<file path="src/rtl/arb_pkg.sv">
// Shared types and default sizing for the round-robin arbiter.
// Latency: n/a (declarations only).
// Backpressure: n/a.
//
// Contents: FSM state enum (IDLE, OWN) and the default requester count
// and maximum hold time used by arbiter_rr, rr_pick and arbiter_rr_if.
package arb_pkg;

    typedef enum logic {
        IDLE = 1'b0,
        OWN  = 1'b1
    } arb_state_e;

    localparam int N_DEFAULT        = 2;
    localparam int MAX_HOLD_DEFAULT = 4;

endpackage

</file>
<file path="src/rtl/arbiter_rr_if.sv">
// Request/grant bundle between requesters and the round-robin arbiter.
// Latency: n/a (wires only).
// Backpressure: none; grant is the only flow control seen by requesters.
//
// Signals:
//   request [N-1:0] requester i wants the shared resource
//   grant   [N-1:0] registered one-hot (or zero) grant
//   busy            high while any grant bit is high
// Modports: master = requester side, slave = arbiter side.
interface arbiter_rr_if
    import arb_pkg::*;
#(
    parameter int N = N_DEFAULT
);

    logic [N-1:0] request;
    logic [N-1:0] grant;
    logic         busy;

    modport master (
        output request,
        input  grant,
        input  busy
    );

    modport slave (
        input  request,
        output grant,
        output busy
    );

endinterface

</file>
<file path="src/rtl/rr_pick.sv">
// Rotating-priority picker: first set request at or after ptr, wrapping.
// Latency: combinational.
// Backpressure: none.
//
// Ports:
//   request_i [N-1:0]     candidate requests
//   ptr_i     [PTR_W-1:0] index with highest priority
//   pick_o    [N-1:0]     one-hot winner, zero when request_i is zero
module rr_pick
    import arb_pkg::*;
#(
    parameter int N     = N_DEFAULT,
    parameter int PTR_W = $clog2(N)
) (
    input  logic [N-1:0]     request_i,
    input  logic [PTR_W-1:0] ptr_i,
    output logic [N-1:0]     pick_o
);

    logic [N-1:0] rot;
    logic [N-1:0] rot_oh;

    // Rotate so that index ptr_i lands on bit 0; the wrap search becomes a
    // plain lowest-set-bit search.
    assign rot    = N'({request_i, request_i} >> ptr_i);

    // Two's-complement trick isolates the lowest set bit.
    assign rot_oh = rot & (-rot);

    // Rotate the one-hot back into the original index space.
    assign pick_o = N'(({rot_oh, rot_oh} << ptr_i) >> N);

endmodule

</file>
<file path="src/rtl/arbiter_rr.sv">
// Round-robin arbiter with registered one-hot grant and optional timeout.
// Latency: request sampled at edge t is reflected in grant at edge t+1.
// Backpressure: owner keeps grant while requesting; releases move grant with no idle bubble.
//
// Ports:
//   clk            rising-edge clock
//   rst            synchronous active-high reset
//   bus (slave)    request in, grant/busy out (see arbiter_rr_if)
// Build option: define ARB_TIMEOUT_EN to preempt an owner after MAX_HOLD
// cycles when another requester is waiting; without it the hold counter
// does not exist and the owner is never preempted.
module arbiter_rr
    import arb_pkg::*;
#(
    parameter int N        = N_DEFAULT,
    parameter int MAX_HOLD = MAX_HOLD_DEFAULT
) (
    input  logic        clk,
    input  logic        rst,
    arbiter_rr_if.slave bus
);

    localparam int PTR_W = $clog2(N);

    if (N < 2 || N > 8) begin : g_bad_n
        $error("arbiter_rr: N must be in 2..8");
    end
    if (MAX_HOLD < 1 || MAX_HOLD > 255) begin : g_bad_hold
        $error("arbiter_rr: MAX_HOLD must be in 1..255");
    end

    arb_state_e       state_q, state_d;
    logic [N-1:0]     grant_q, grant_d;
    logic [PTR_W-1:0] ptr_q, ptr_d;

    logic [N-1:0]     pick_req;
    logic [N-1:0]     pick;
    logic             owner_req;
    logic             others_pend;
    logic             take_new;

`ifdef ARB_TIMEOUT_EN
    localparam logic [7:0] HOLD_MAX = 8'(MAX_HOLD);
    logic [7:0] hcnt_q, hcnt_d;
`endif

    // While owning, the owner is masked out so the picker only sees the
    // others; since ptr is owner+1 the search naturally starts past it.
    assign pick_req    = (state_q == OWN) ? (bus.request & ~grant_q) : bus.request;
    assign others_pend = |pick_req;
    assign owner_req   = |(bus.request & grant_q);

    rr_pick #(
        .N     (N),
        .PTR_W (PTR_W)
    ) u_pick (
        .request_i (pick_req),
        .ptr_i     (ptr_q),
        .pick_o    (pick)
    );

    always_comb begin
        state_d  = state_q;
        grant_d  = grant_q;
        ptr_d    = ptr_q;
        take_new = 1'b0;
`ifdef ARB_TIMEOUT_EN
        hcnt_d   = hcnt_q;
`endif

        case (state_q)
            IDLE: begin
                if (others_pend) begin
                    take_new = 1'b1;
                end
            end
            OWN: begin
                if (!owner_req) begin
                    if (others_pend) begin
                        // Hand over directly; no all-zero cycle.
                        take_new = 1'b1;
                    end else begin
                        state_d = IDLE;
                        grant_d = '0;
                    end
                end
`ifdef ARB_TIMEOUT_EN
                else if (hcnt_q == HOLD_MAX && others_pend) begin
                    take_new = 1'b1;
                end else if (hcnt_q != HOLD_MAX) begin
                    hcnt_d = hcnt_q + 8'd1;
                end
`endif
            end
            default: begin
                state_d = IDLE;
                grant_d = '0;
            end
        endcase

        if (take_new) begin
            state_d = OWN;
            grant_d = pick;
`ifdef ARB_TIMEOUT_EN
            hcnt_d  = 8'd1;
`endif
            for (int i = 0; i < N; i++) begin
                if (pick[i]) begin
                    ptr_d = PTR_W'((i + 1) % N);
                end
            end
        end
    end

    always_ff @(posedge clk) begin
        if (rst) begin
            state_q <= IDLE;
            grant_q <= '0;
            ptr_q   <= '0;
`ifdef ARB_TIMEOUT_EN
            hcnt_q  <= 8'd0;
`endif
        end else begin
            state_q <= state_d;
            grant_q <= grant_d;
            ptr_q   <= ptr_d;
`ifdef ARB_TIMEOUT_EN
            hcnt_q  <= hcnt_d;
`endif
        end
    end

    assign bus.grant = grant_q;
    assign bus.busy  = (state_q == OWN);

endmodule

</file>
<file path="src/flat_wrapper.sv">
// flat-port wrapper written by rule: the top's interface ports become plain ports
module arbiter_rr_flat import arb_pkg::*;
#(
    parameter int N        = N_DEFAULT,
    parameter int MAX_HOLD = MAX_HOLD_DEFAULT
)
  (clk, rst, bus_request, bus_grant, bus_busy);
  arbiter_rr_if #(.N(N)) bus_i ();
  input  logic clk;
  input  logic rst;
  input wire logic [$bits(bus_i.request)-1:0] bus_request;
  output wire logic [$bits(bus_i.grant)-1:0] bus_grant;
  output wire logic [$bits(bus_i.busy)-1:0] bus_busy;
  assign bus_i.request = bus_request;
  assign bus_grant = bus_i.grant;
  assign bus_busy = bus_i.busy;
  arbiter_rr #(.N(N), .MAX_HOLD(MAX_HOLD)) u_core (.clk(clk), .rst(rst), .bus(bus_i));
endmodule
</file>
<file path="config.mk">
export PLATFORM = asap7
export DESIGN_NAME = arbiter_rr_flat
export DESIGN_NICKNAME = d
export VERILOG_FILES = /design/src/rtl/arb_pkg.sv /design/src/rtl/arbiter_rr_if.sv /design/src/rtl/rr_pick.sv /design/src/rtl/arbiter_rr.sv /design/src/flat_wrapper.sv
export SDC_FILE = /design/constraint.sdc
export NUM_CORES = 1
export LEC_CHECK = 0
export ABC_CLOCK_PERIOD_IN_PS = 166
export BUFFER_PORTS_ARGS = -buffer_cell BUFx2_ASAP7_75t_R
export CAP_MARGIN = 20
export CORE_AREA = 0.5 0.5 4.6 4.8
export CORNER = BC
export DETAILED_ROUTE_END_ITERATION = 6
export DIE_AREA = 0 0 5.1 5.3
export PLACE_DENSITY = 0.54
export SETUP_SLACK_MARGIN = 5.0
export SYNTH_ARGS = -nofsm -noshare
export SYNTH_HDL_FRONTEND = slang
export SYNTH_SLANG_ARGS = --single-unit
</file>
<file path="constraint.sdc">
# times in ps, capacitances in fF
create_clock -name clk -period 166 [get_ports clk]
set_input_delay 8.3 -clock clk [delete_from_list [all_inputs] [get_ports clk]]
set_output_delay 8.3 -clock clk [all_outputs]
set_load 5 [all_outputs]
</file>
==> impl_results.md, run 1 <==
* Status: complete, no violations
* # clock sinks at 4
* WP data arrival at 144 ps
* Worst min path class: in2reg
* Fillers at 85
* CTS tree: done
* Number of synthesized register bits at 4
* Core footprint at 16.4 um^2
* Syn Area/Cell at 0.116 um^2
* Setup violators final at 0
* PwrDens at 22,500 mW/mm^2
* Relative slew slack at 0.885
* Post-route M2 wirelength at 27 um
* Synthesized-area fraction occupied by adder cells at 0
* Largest net degree at the start of global routing at 12
* Largest family of logic cells by synthesized area: compound AO/OA/AOI/OAI gates
* Register Area at 1.17 um^2
* Remaining global-route overflow at 0
* Vias in the first global route at 311
* Synth Warn # at 1
* First-pass GRT wire length at 116 um
* Die area at 27.0 um^2
* Post-DP HPWL at between 50 and 60 um
* Clock buffer count from CTS at 3
* Top routing layer in use: M5
* Post-CTS repair timing setup buffer count at 0
* RSZ-0062 raised after global routing: no
* Post_cts resized at 0
* Die X at 5.10 um
* MaxCap Viol Count at 0
* Power Total at 0.118 mW
* LEAKAGE at 2.55 nW
* Initial Utilization at 0.234
* WP data required at 186 ps
* Vias per cell at 4.34
* CP Capture Type: flip-flop
* GRT Util Overall at 0.0369
* Count leader, synth: AO21x1
* Sequential fraction of the synthesis area at 0.304
* Deepest clock path buffer count at 2
* Slew of the pin with the lowest slew margin at 36.7 ps
* Worst VDD drop at 0.00302 V
* Critical Path Fanout Max at 4
* Ranking of synthesized cells by area: DFFHQNx1 30%, AO21x1 11%, OA21x2 11%
* Startpoint class of the critical path: flip-flop
* Clk Latency, worst-skew pair at 25 ps
* Hold-fix buffers at CTS at 0
* Share of layout cells above drive strength 1 at 0.488
* Clock-pin slew on the worst setup and hold paths at 7 ps
* Vias at 308
* Port Buffers at 6
* Synth Flop Type: DFFHQNx1
* Footprint of the multi-input gates at 2.19 um^2
* Drt first pass iters at 4
* Xor/xnor share of the synthesized area at 0
* Die Y at 5.30 um
* Most frequent cells after synthesis: 5 x AO21x1, 4 x DFFHQNx1, 4 x OA21x2
* Period utilisation layout at 0.742
* Cells after Synth at 33
* Critical path class: reg2reg
* Gpl congestion at 0.503
* Compound-Gate Fraction of Synth Area at 0.361
* Io pins at 7
* Num rows at 15
* Final hold violation count at 0
* Yosys cell types at 17
* Clock Tree Root: BUFx2
* M4 WL at 5 um
* Inst Count DP at just under 70
* WL/cell at 0.930 um
* Asr flop ratio synth at 0
* Top cell type's share of synthesized area at 0.304
* Drt drc at 0
* Count of final max-slew check failures at 0
* WL final at 66 um
* Post-Layout Cell Count at 71
* Final ANT Viol Nets at 0
* Setup TNS at 0 ps
* CTS HTree Levels at 1
* Final Skew at around 0.94 ps
* M3 WL at 32 um
* Mapped Nets at 37
* Iteration-0 DRC count of the detailed router at 5
* Yosys top cell by area: DFFHQNx1
* Max Freq at 8120 MHz
* Nets at 47
* Antenna diodes at 0
* Netlist Area Pre-Place at 3.84 um^2
* Final min period at around 120 ps
* Area Growth Syn to Fin at 36.1%
* Post-synthesis simple-gate area fraction at 0.209
final timing paths:
check	start	to	slack [ps]	depth (start not counted)
max	u_core.bus.grant[0]	u_core.ptr_q	43	4
min	rst	u_core.bus.grant[1]	5	3
max reg2reg	u_core.bus.grant[0]	u_core.ptr_q	43	4
min reg2reg	u_core.bus.grant[0]	u_core.ptr_q	62	2
worst max-delay path: stages, from the launching register on:
cell	delay (ps)
DFFHQNx1	47
NOR2x1	17
AND3x1	15
AO221x1	21
OA21x2	17
logic make-up after synthesis:
family | Yosys count
AO/OA/AOI/OAI | 13
buffers and inverters | 7
flip-flops | 4
AND/OR/NAND/NOR | 9
report_power, final:
part	switching, mW	internal [mW]	leakage, nW
clock	0.0143	0.0238	0.130
sequential	0.00438	0.0408	0.632
combinational	0.0174	0.0169	1.79
layout by cell type, fill, tap and decap left out, drive strengths merged:
cell type / netlist / routed
BUF: 1 / 9
INV: 6 / 6
AO21: 5 / 5
OA21: 4 / 4
DFFHQN: 4 / 4
AND3: 3 / 3
AND2: 2 / 2
NOR2: 2 / 2
AO32: 1 / 1
AO221: 1 / 1
OR3: 1 / 1
NAND2: 1 / 1
AO22: 1 / 1
OAI22: 1 / 1
per-layer routing:
metal / vias up / track usage
M4: 4 / 0.0265
M3: 20 / 0.0624
M2: 153 / 0.0823
M7: - / 0
M6: 0 / 0
M1: 131 / -
M5: 0 / 0.0133
state kept, by name (all words and copies together) (netlist names):
signal,flops
u_core.bus.busy,1
u_core.bus.grant,2
u_core.ptr_q,1
per-stage QoR:
step           setup WS [ps]  hold WS [ps]  utilization  cell area [um^2]
2_1_floorplan           35.3          13.9            -              3.83
3_3_place_gp            40.1          32.0        0.305              5.00
3_5_place_dp            41.4          31.9        0.305              5.00
4_1_cts                 43.5          4.92        0.318              5.22
5_1_grt                 39.5          5.25        0.318              5.22
6_report                42.8          5.28        0.318              5.22
cell type report:
type,count,area share
sequential,4,0.223
tap,30,0.168
timing repair buffer,6,0.0838
inverter,6,0.0642
clock buffer,3,0.0419
multi-input combinational,22,0.419
Power figures use the tool's default switching activity.
==> run 2, diff against run 1 <==
--- a/config.mk
+++ b/config.mk
@@ -5,7 +5,7 @@
 export SDC_FILE = /design/constraint.sdc
 export NUM_CORES = 1
 export LEC_CHECK = 0
-export ABC_CLOCK_PERIOD_IN_PS = 166
+export ABC_CLOCK_PERIOD_IN_PS = 120
 export BUFFER_PORTS_ARGS = -buffer_cell BUFx2_ASAP7_75t_R
 export CAP_MARGIN = 20
 export CORE_AREA = 0.5 0.5 4.6 4.8
==> constraint.sdc (replaced) <==
# times in ps, capacitances in fF
create_clock -name clk -period 120 [get_ports clk]
set_input_delay 6 -clock clk [delete_from_list [all_inputs] [get_ports clk]]
set_output_delay 6 -clock clk [all_outputs]
set_load 5 [all_outputs]
==> run 2 against run 1 <==
Worst setup slack lost 46 ps. Highest routed layer unchanged. Largest cell class unchanged. Sequential power increased by 39%. Count of clock-buffer cells in the layout did not move. Sequential share of layout area down 0.82 points. Combinational power is 53% higher. Clock power rose by 44%. The run now ends with setup timing unresolved. Utilization increased by 2.0 points. Total power rose by 45%. Design area up 6.4%.
==> impl_results.md, run 2 (same netlist as run 1, synthesis figures left out) <==
* Status: finished, violations left
* Failing checks: setup timing
* Relative slew slack at 0.905 (+0.0198)
* CTS tree: done
* Final worst-path setup slack at -3.35 ps (-46.1 ps)
* Iteration-0 DRC count of the detailed router at 6 (+1)
* Post-DP HPWL at 54 um (+3.4%)
* Drt drc at 0 (unchanged)
* First-pass GRT wire length at 122 um (+5.2%)
* Clock power share at 0.323 (about the same)
* Clock-pin slew on the worst setup and hold paths at 8 ps (about the same)
* Final hold violation count at 0 (unchanged)
* Core Util, Final at 0.339 (+0.0204)
* Commonest non-fill, non-tap cell in the layout: BUFx2
* Seq pwr share at 0.369 (-0.016)
* Core footprint at 16.4 um^2 (unchanged)
* WL/cell at 0.973 um (+4.7%)
* Count of final max-slew check failures at 0 (unchanged)
* MaxCap Viol Count at 0 (unchanged)
* Io pins at 7 (unchanged)
* Worst VDD drop at 0.00327 V (+8.1%)
* CTS HTree Levels at 1 (unchanged)
* Drt first pass iters at 2 (-2)
* LEAKAGE at 2.88 nW (+13%)
* Critical Path Fanout Max at 5 (+1)
* Final Skew at 1.09 ps (+0.156 ps)
* Switch Pwr at 0.0533 mW (+47%)
* Setup TNS at -6.28 ps (-6.28 ps)
* Vias per cell at 4.49 (+3.4%)
* RSZ-0062 raised after global routing: yes
* PwrDens at 30,700 mW/mm^2 (+36%)
* Die area at 27.0 um^2 (unchanged)
* Critical path class: reg2reg
* Clk Latency, worst-skew pair at 26 ps (about the same)
* WP data required at 136 ps (-51 ps)
* Max Freq at 8110 MHz (-0.12%)
* Startpoint class of the critical path: flip-flop
* Fillers at 88 (+3.5%)
* Area Growth Syn to Fin at 44.8%
* Antenna diodes at 0 (unchanged)
* Port Buffers at 6 (unchanged)
* Setup violators final at 2 (+2)
* DP Worst Slack at -5.10 ps (-46.5 ps)
* Remaining global-route overflow at 0 (unchanged)
* WP data arrival at 139 ps (-5 ps)
* Nets at 50 (+6.4%)
* Largest net degree at the start of global routing at 12 (unchanged)
* Num rows at 15 (unchanged)
* Clock Tree Root: BUFx2
* Vias at 332 (+7.8%)
* Slew of the pin with the lowest slew margin at 30.4 ps (-6.35 ps)
* Worst min path class: in2reg
* Die Y at 5.30 um (unchanged)
* Vias in the first global route at 310 (-0.32%)
* WL final at 72 um (+9.1%)
* GRT Util Overall at 0.0396 (+0.00271)
* HP Start: rst
* Initial Utilization at 0.234 (unchanged)
* Hold-fix buffers at CTS at 0 (unchanged)
* Final min period at 123 ps (+0.148 ps)
* # clock sinks at 4 (unchanged)
* CP Capture Type: flip-flop
* Gpl congestion at 0.516 (+2.5%)
* Pint at 0.117 mW (+44%)
* Max reg flops at 2 (unchanged)
* Period utilisation layout at 1.03 (+0.286)
* Critical Path Start: u_core.bus.busy
* FF-to-FF Start: u_core.bus.busy
* Comb power frac at 0.308 (+0.016)
* Sw frac at 0.312 (+0.00495)
* Die X at 5.10 um (unchanged)
* Share of layout cells above drive strength 1 at 0.568 (+0.0804)
* Commonest cells after routing, fill and taps aside: 8 x BUFx2, 5 x AO21x1, 4 x OA21x2, 3 x INVx2, 3 x BUFx3
* Deepest clock path buffer count at 2 (unchanged)
* Clock buffer count from CTS at 3 (unchanged)
* Final ANT Viol Nets at 0 (unchanged)
==> run 2: changes by cell type in the layout (fill, tap and decap cells not counted), sizes merged <==
cell | previous run | this run
BUF | 9 | 12
==> run 2: path summary, 6_finish.rpt <==
| path | to | slack, ps | depth (start not counted) |
|---|---|---|---|
| worst max-delay path | u_core.bus.grant[1] | -3 | 5 |
| worst min-delay path | u_core.ptr_q | 2 | 3 |
| worst max register to register | u_core.bus.grant[1] | -3 | 5 |
| worst min register to register | u_core.ptr_q | 62 | 2 |
==> run 2: through the flow <==
stage          area [um^2]  hold WS (ps)  total power, mW  instances
2_1_floorplan         3.83          11.6            0.102         33
3_3_place_gp          5.09          30.2            0.112         69
3_5_place_dp          5.09          29.9            0.112         69
4_1_cts               5.54          2.08            0.171         74
5_1_grt               5.55          2.15            0.177         74
6_report              5.55          1.84            0.171         74
==> run 2: repair_timing <==
action	4_1_cts	5_1_grt
endpoints found under the setup margin	3	3
cloned	0	0
pin swaps	3	2
resized for setup	3	1
setup buffers	2	0
==> run 2: power groups by stage <==
| stage | Combinational (mW) | Clock [mW] | Sequential [mW] |
|---|---|---|---|
| after floorplan | 0.0394 | 0 | 0.0628 |
| after global placement | 0.0488 | 0 | 0.0635 |
| after detailed placement | 0.0485 | 0 | 0.0635 |
| after CTS | 0.0528 | 0.0554 | 0.0627 |
| after global routing | 0.0547 | 0.0586 | 0.0634 |
| final | 0.0526 | 0.0550 | 0.0630 |
==> run 2: layout make-up <==
class | count | area [um^2] | area share
inverter | 6 | 0.335 | 0.0604
tap | 30 | 0.875 | 0.157
sequential | 4 | 1.20 | 0.215
clock buffer | 3 | 0.219 | 0.0394
timing repair buffer | 9 | 0.744 | 0.134
multi-input combinational | 22 | 2.19 | 0.394
==> run 2: worst max-delay path, stage by stage, from the launching register on <==
cell and delay [ps]:
DFFHQNx2 47, INVx3 10, BUFx3 15, OAI22x1 7
AO21x1 13, AND3x2 20
==> run 2: routing by layer <==
layer  wire length [um]  part of all wire  track usage  vias to the layer above
M7                    0                 0            0                        -
M6                    0                 0            0                        0
M5                    4             0.056       0.0200                        0
M4                    5             0.069       0.0248                        6
M3                   31              0.43       0.0624                       14
M2                   30              0.42       0.0925                      175
M1                    -                 -            -                      137
==> run 3, diff against run 2 <==
--- a/config.mk
+++ b/config.mk
@@ -12,6 +12,7 @@
 export CORNER = BC
 export DETAILED_ROUTE_END_ITERATION = 6
 export DIE_AREA = 0 0 5.1 5.3
+export GPL_TIMING_DRIVEN = 0
 export PLACE_DENSITY = 0.54
 export SETUP_SLACK_MARGIN = 5.0
 export SYNTH_ARGS = -nofsm -noshare
==> run 3 against run 2 <==
The run still ends with setup timing unresolved. Largest cell class unchanged. Register-to-register slack better by 2 ps. Non-clock buffer count stayed put. Largest power group unchanged. Highest routed layer unchanged. Sequential cell count stayed put.
==> impl_results.md, run 3 (same netlist as run 1, synthesis figures left out) <==
* GRT Util Overall at 0.0367 (-0.00294)
* Vias in the first global route at 326 (+5.2%)
* Antenna diodes at 0 (unchanged)
* Initial Utilization at 0.234 (unchanged)
* Footprint of the multi-input gates at 2.19 um^2 (unchanged)
* Worst VDD drop at 0.00324 V (-0.91%)
* Critical path class: reg2reg
* Commonest cells after routing, fill and taps aside: 8 x BUFx2, 5 x AO21x1, 4 x OA21x2, 3 x INVx2
* Clk Latency, worst-skew pair at 25 ps (about the same)
* Failing checks: setup timing
* Critical R2R Capture: u_core.ptr_q
* Max reg flops at 2 (unchanged)
* Setup violators final at 1 (-1)
* Area Growth Syn to Fin at 46.4%
* Die X at 5.10 um (unchanged)
* Seq pwr share at 0.369 (about the same)
* WP data required at 136 ps (about the same)
* Die Y at 5.30 um (unchanged)
* Final worst-path setup slack at -1.41 ps (+1.94 ps)
* Vias at 338 (+1.8%)
* Gpl congestion at 0.492 (-4.6%)
* Die area at 27.0 um^2 (unchanged)
* Final min period at 121 ps (-1.94 ps)
* Drt drc at 0 (unchanged)
* PwrDens at 30,300 mW/mm^2 (-1.3%)
* Share of layout cells above drive strength 1 at 0.568 (unchanged)
* CP Capture Type: flip-flop
* DP Worst Slack at -6.61 ps (-1.51 ps)
* Status: finished, violations left
* Final Skew at 0.730 ps (-0.362 ps)
* Crit path buf inv count at 1 (-1)
* Core footprint at 16.4 um^2 (unchanged)
* WL final at 71 um (-1.4%)
* R2r worst-path depth at 4 (-1)
* M3 WL at 34 um (+9.7%)
* Nets at 50 (unchanged)
* Largest stage delay, worst path at 48 ps (about the same)
* Hold Slack at 3.32 ps (+1.48 ps)
* DP Area at 5.15 um^2 (+1.1%)
* HP Start: rst
* RSZ-0062 raised after global routing: yes
* WP data arrival at 137 ps (-2 ps)
* Critical Path Fanout Max at 6 (+1)
* FF-to-FF Start: u_core.bus.busy
* Fillers at 93 (+5.7%)
* Hold Path Depth at 3 (unchanged)
* Cell area after layout at 5.61 um^2 (+1.0%)
* Post-DP HPWL at 54 um (unchanged)
* Comb power frac at 0.317 (+0.009)
* Port Buffers at 6 (unchanged)
* Io pins at 7 (unchanged)
* First-pass GRT wire length at 116 um (-4.9%)
* Highest-delay cell along the critical path: DFFHQNx2
* Final ANT Viol Nets at 0 (unchanged)
* Period utilisation layout at 1.01 (-0.0162)
* Iteration-0 DRC count of the detailed router at 5 (-1)
* Commonest non-fill, non-tap cell in the layout: BUFx2
* Remaining global-route overflow at 0 (unchanged)
* Slew of the pin with the lowest slew margin at 27.8 ps (-2.58 ps)
* Relative slew slack at 0.913 (+0.00805)
* WL/cell at 0.959 um (-1.4%)
* Switch Pwr at 0.0519 mW (-2.5%)
* Power Total at 0.170 mW (-0.23%)
* Num rows at 15 (unchanged)
* CTS HTree Levels at 1 (unchanged)
* Max Freq at 8240 MHz (+1.6%)
* LEAKAGE at 2.94 nW (+2.4%)
* Final hold violation count at 0 (unchanged)
* M4 WL at 5 um (unchanged)
* Pint at 0.118 mW (+0.79%)
* Deepest clock path buffer count at 2 (unchanged)
* Worst min path class: in2reg
* Sw frac at 0.305 (-0.00707)
* Critical path, cell by cell: INVx3 -> AO21x1 -> AO221x1 -> OA21x2
* MaxCap Viol Count at 0 (unchanged)
* Post-route M2 wirelength at 28 um (-6.7%)
* Kind of cell adding the most delay to the critical path: flip-flops
* Clock Tree Root: BUFx2
* # clock sinks at 4 (unchanged)
* Clock power share at 0.314 (-0.009)
* Startpoint class of the critical path: flip-flop
* CTS tree: done
* Vias per cell at 4.57 (+1.8%)
* Register Area at 1.20 um^2 (unchanged)
* Hold endpoint: u_core.bus.grant[1]
* Clock buffer count from CTS at 3 (unchanged)
* Core Util, Final at 0.342 (+0.00356)
* Clock-pin slew on the worst setup and hold paths at 7 ps (about the same)
* Flop2flop setup slack at -1 ps (+2 ps)
* Drt first pass iters at 2 (unchanged)
* Largest net degree at the start of global routing at 11 (-1)
* Count of final max-slew check failures at 0 (unchanged)
[run 3: worst max-delay path by stage]
stage                           to                start  depth (start not counted)  slack [ps]
3_3_place_gp          u_core.ptr_q      u_core.bus.busy                          4          -7
6_report              u_core.ptr_q      u_core.bus.busy                          4          -1
4_1_cts               u_core.ptr_q      u_core.bus.busy                          4          -2
2_1_floorplan  u_core.bus.grant[1]  u_core.bus.grant[0]                          4          -8
5_1_grt               u_core.ptr_q      u_core.bus.busy                          4          -5
3_5_place_dp          u_core.ptr_q      u_core.bus.busy                          4          -7
[run 3: what timing repair did]
item / 4_1_cts / 5_1_grt
pin swaps: 1 / 3
hold buffers: 0 / 0
hold endpoints to repair: 0 / 0
endpoints found under the setup margin: 3 / 4
setup buffers: 2 / 0
gates resized for setup: 3 / 1
[run 3: power by group through the flow]
stage | Sequential (mW) | Clock (mW) | Combinational [mW]
final | 0.0628 | 0.0534 | 0.0540
after CTS | 0.0629 | 0.0537 | 0.0537
after detailed placement | 0.0636 | 0 | 0.0490
after global placement | 0.0636 | 0 | 0.0490
after global routing | 0.0633 | 0.0553 | 0.0558
after floorplan | 0.0628 | 0 | 0.0394
[run 3: layout make-up]
cell class | count | share of cell area
Buffer | 1 | 0.0260
Clock buffer | 3 | 0.0390
Inverter | 6 | 0.0597
Multi-Input combinational cell | 22 | 0.390
Sequential cell | 4 | 0.213
Tap cell | 30 | 0.156
Timing Repair Buffer | 8 | 0.117
[run 3: metrics by stage]
step	setup TNS, ps	cells
global placement	-11.6	69
detailed placement	-10.4	69
CTS	-2.28	74
floorplan	-14.7	33
global route	-6.30	74
finish	-1.41	74
[run 3: routing by layer]
layer | track usage | up-vias | share of wire
M1 | - | 137 | -
M2 | 0.0782 | 182 | 0.39
M3 | 0.0661 | 16 | 0.48
M4 | 0.0230 | 3 | 0.070
M5 | 0.0150 | 0 | 0.028
M6 | 0 | 0 | 0
M7 | 0 | - | 0
[run 3: worst reg2reg max path, stage by stage, from the launching register on]
cell	delay, ps
DFFHQNx2	48
INVx3	15
AO21x1	16
AO221x1	18
OA21x2	15
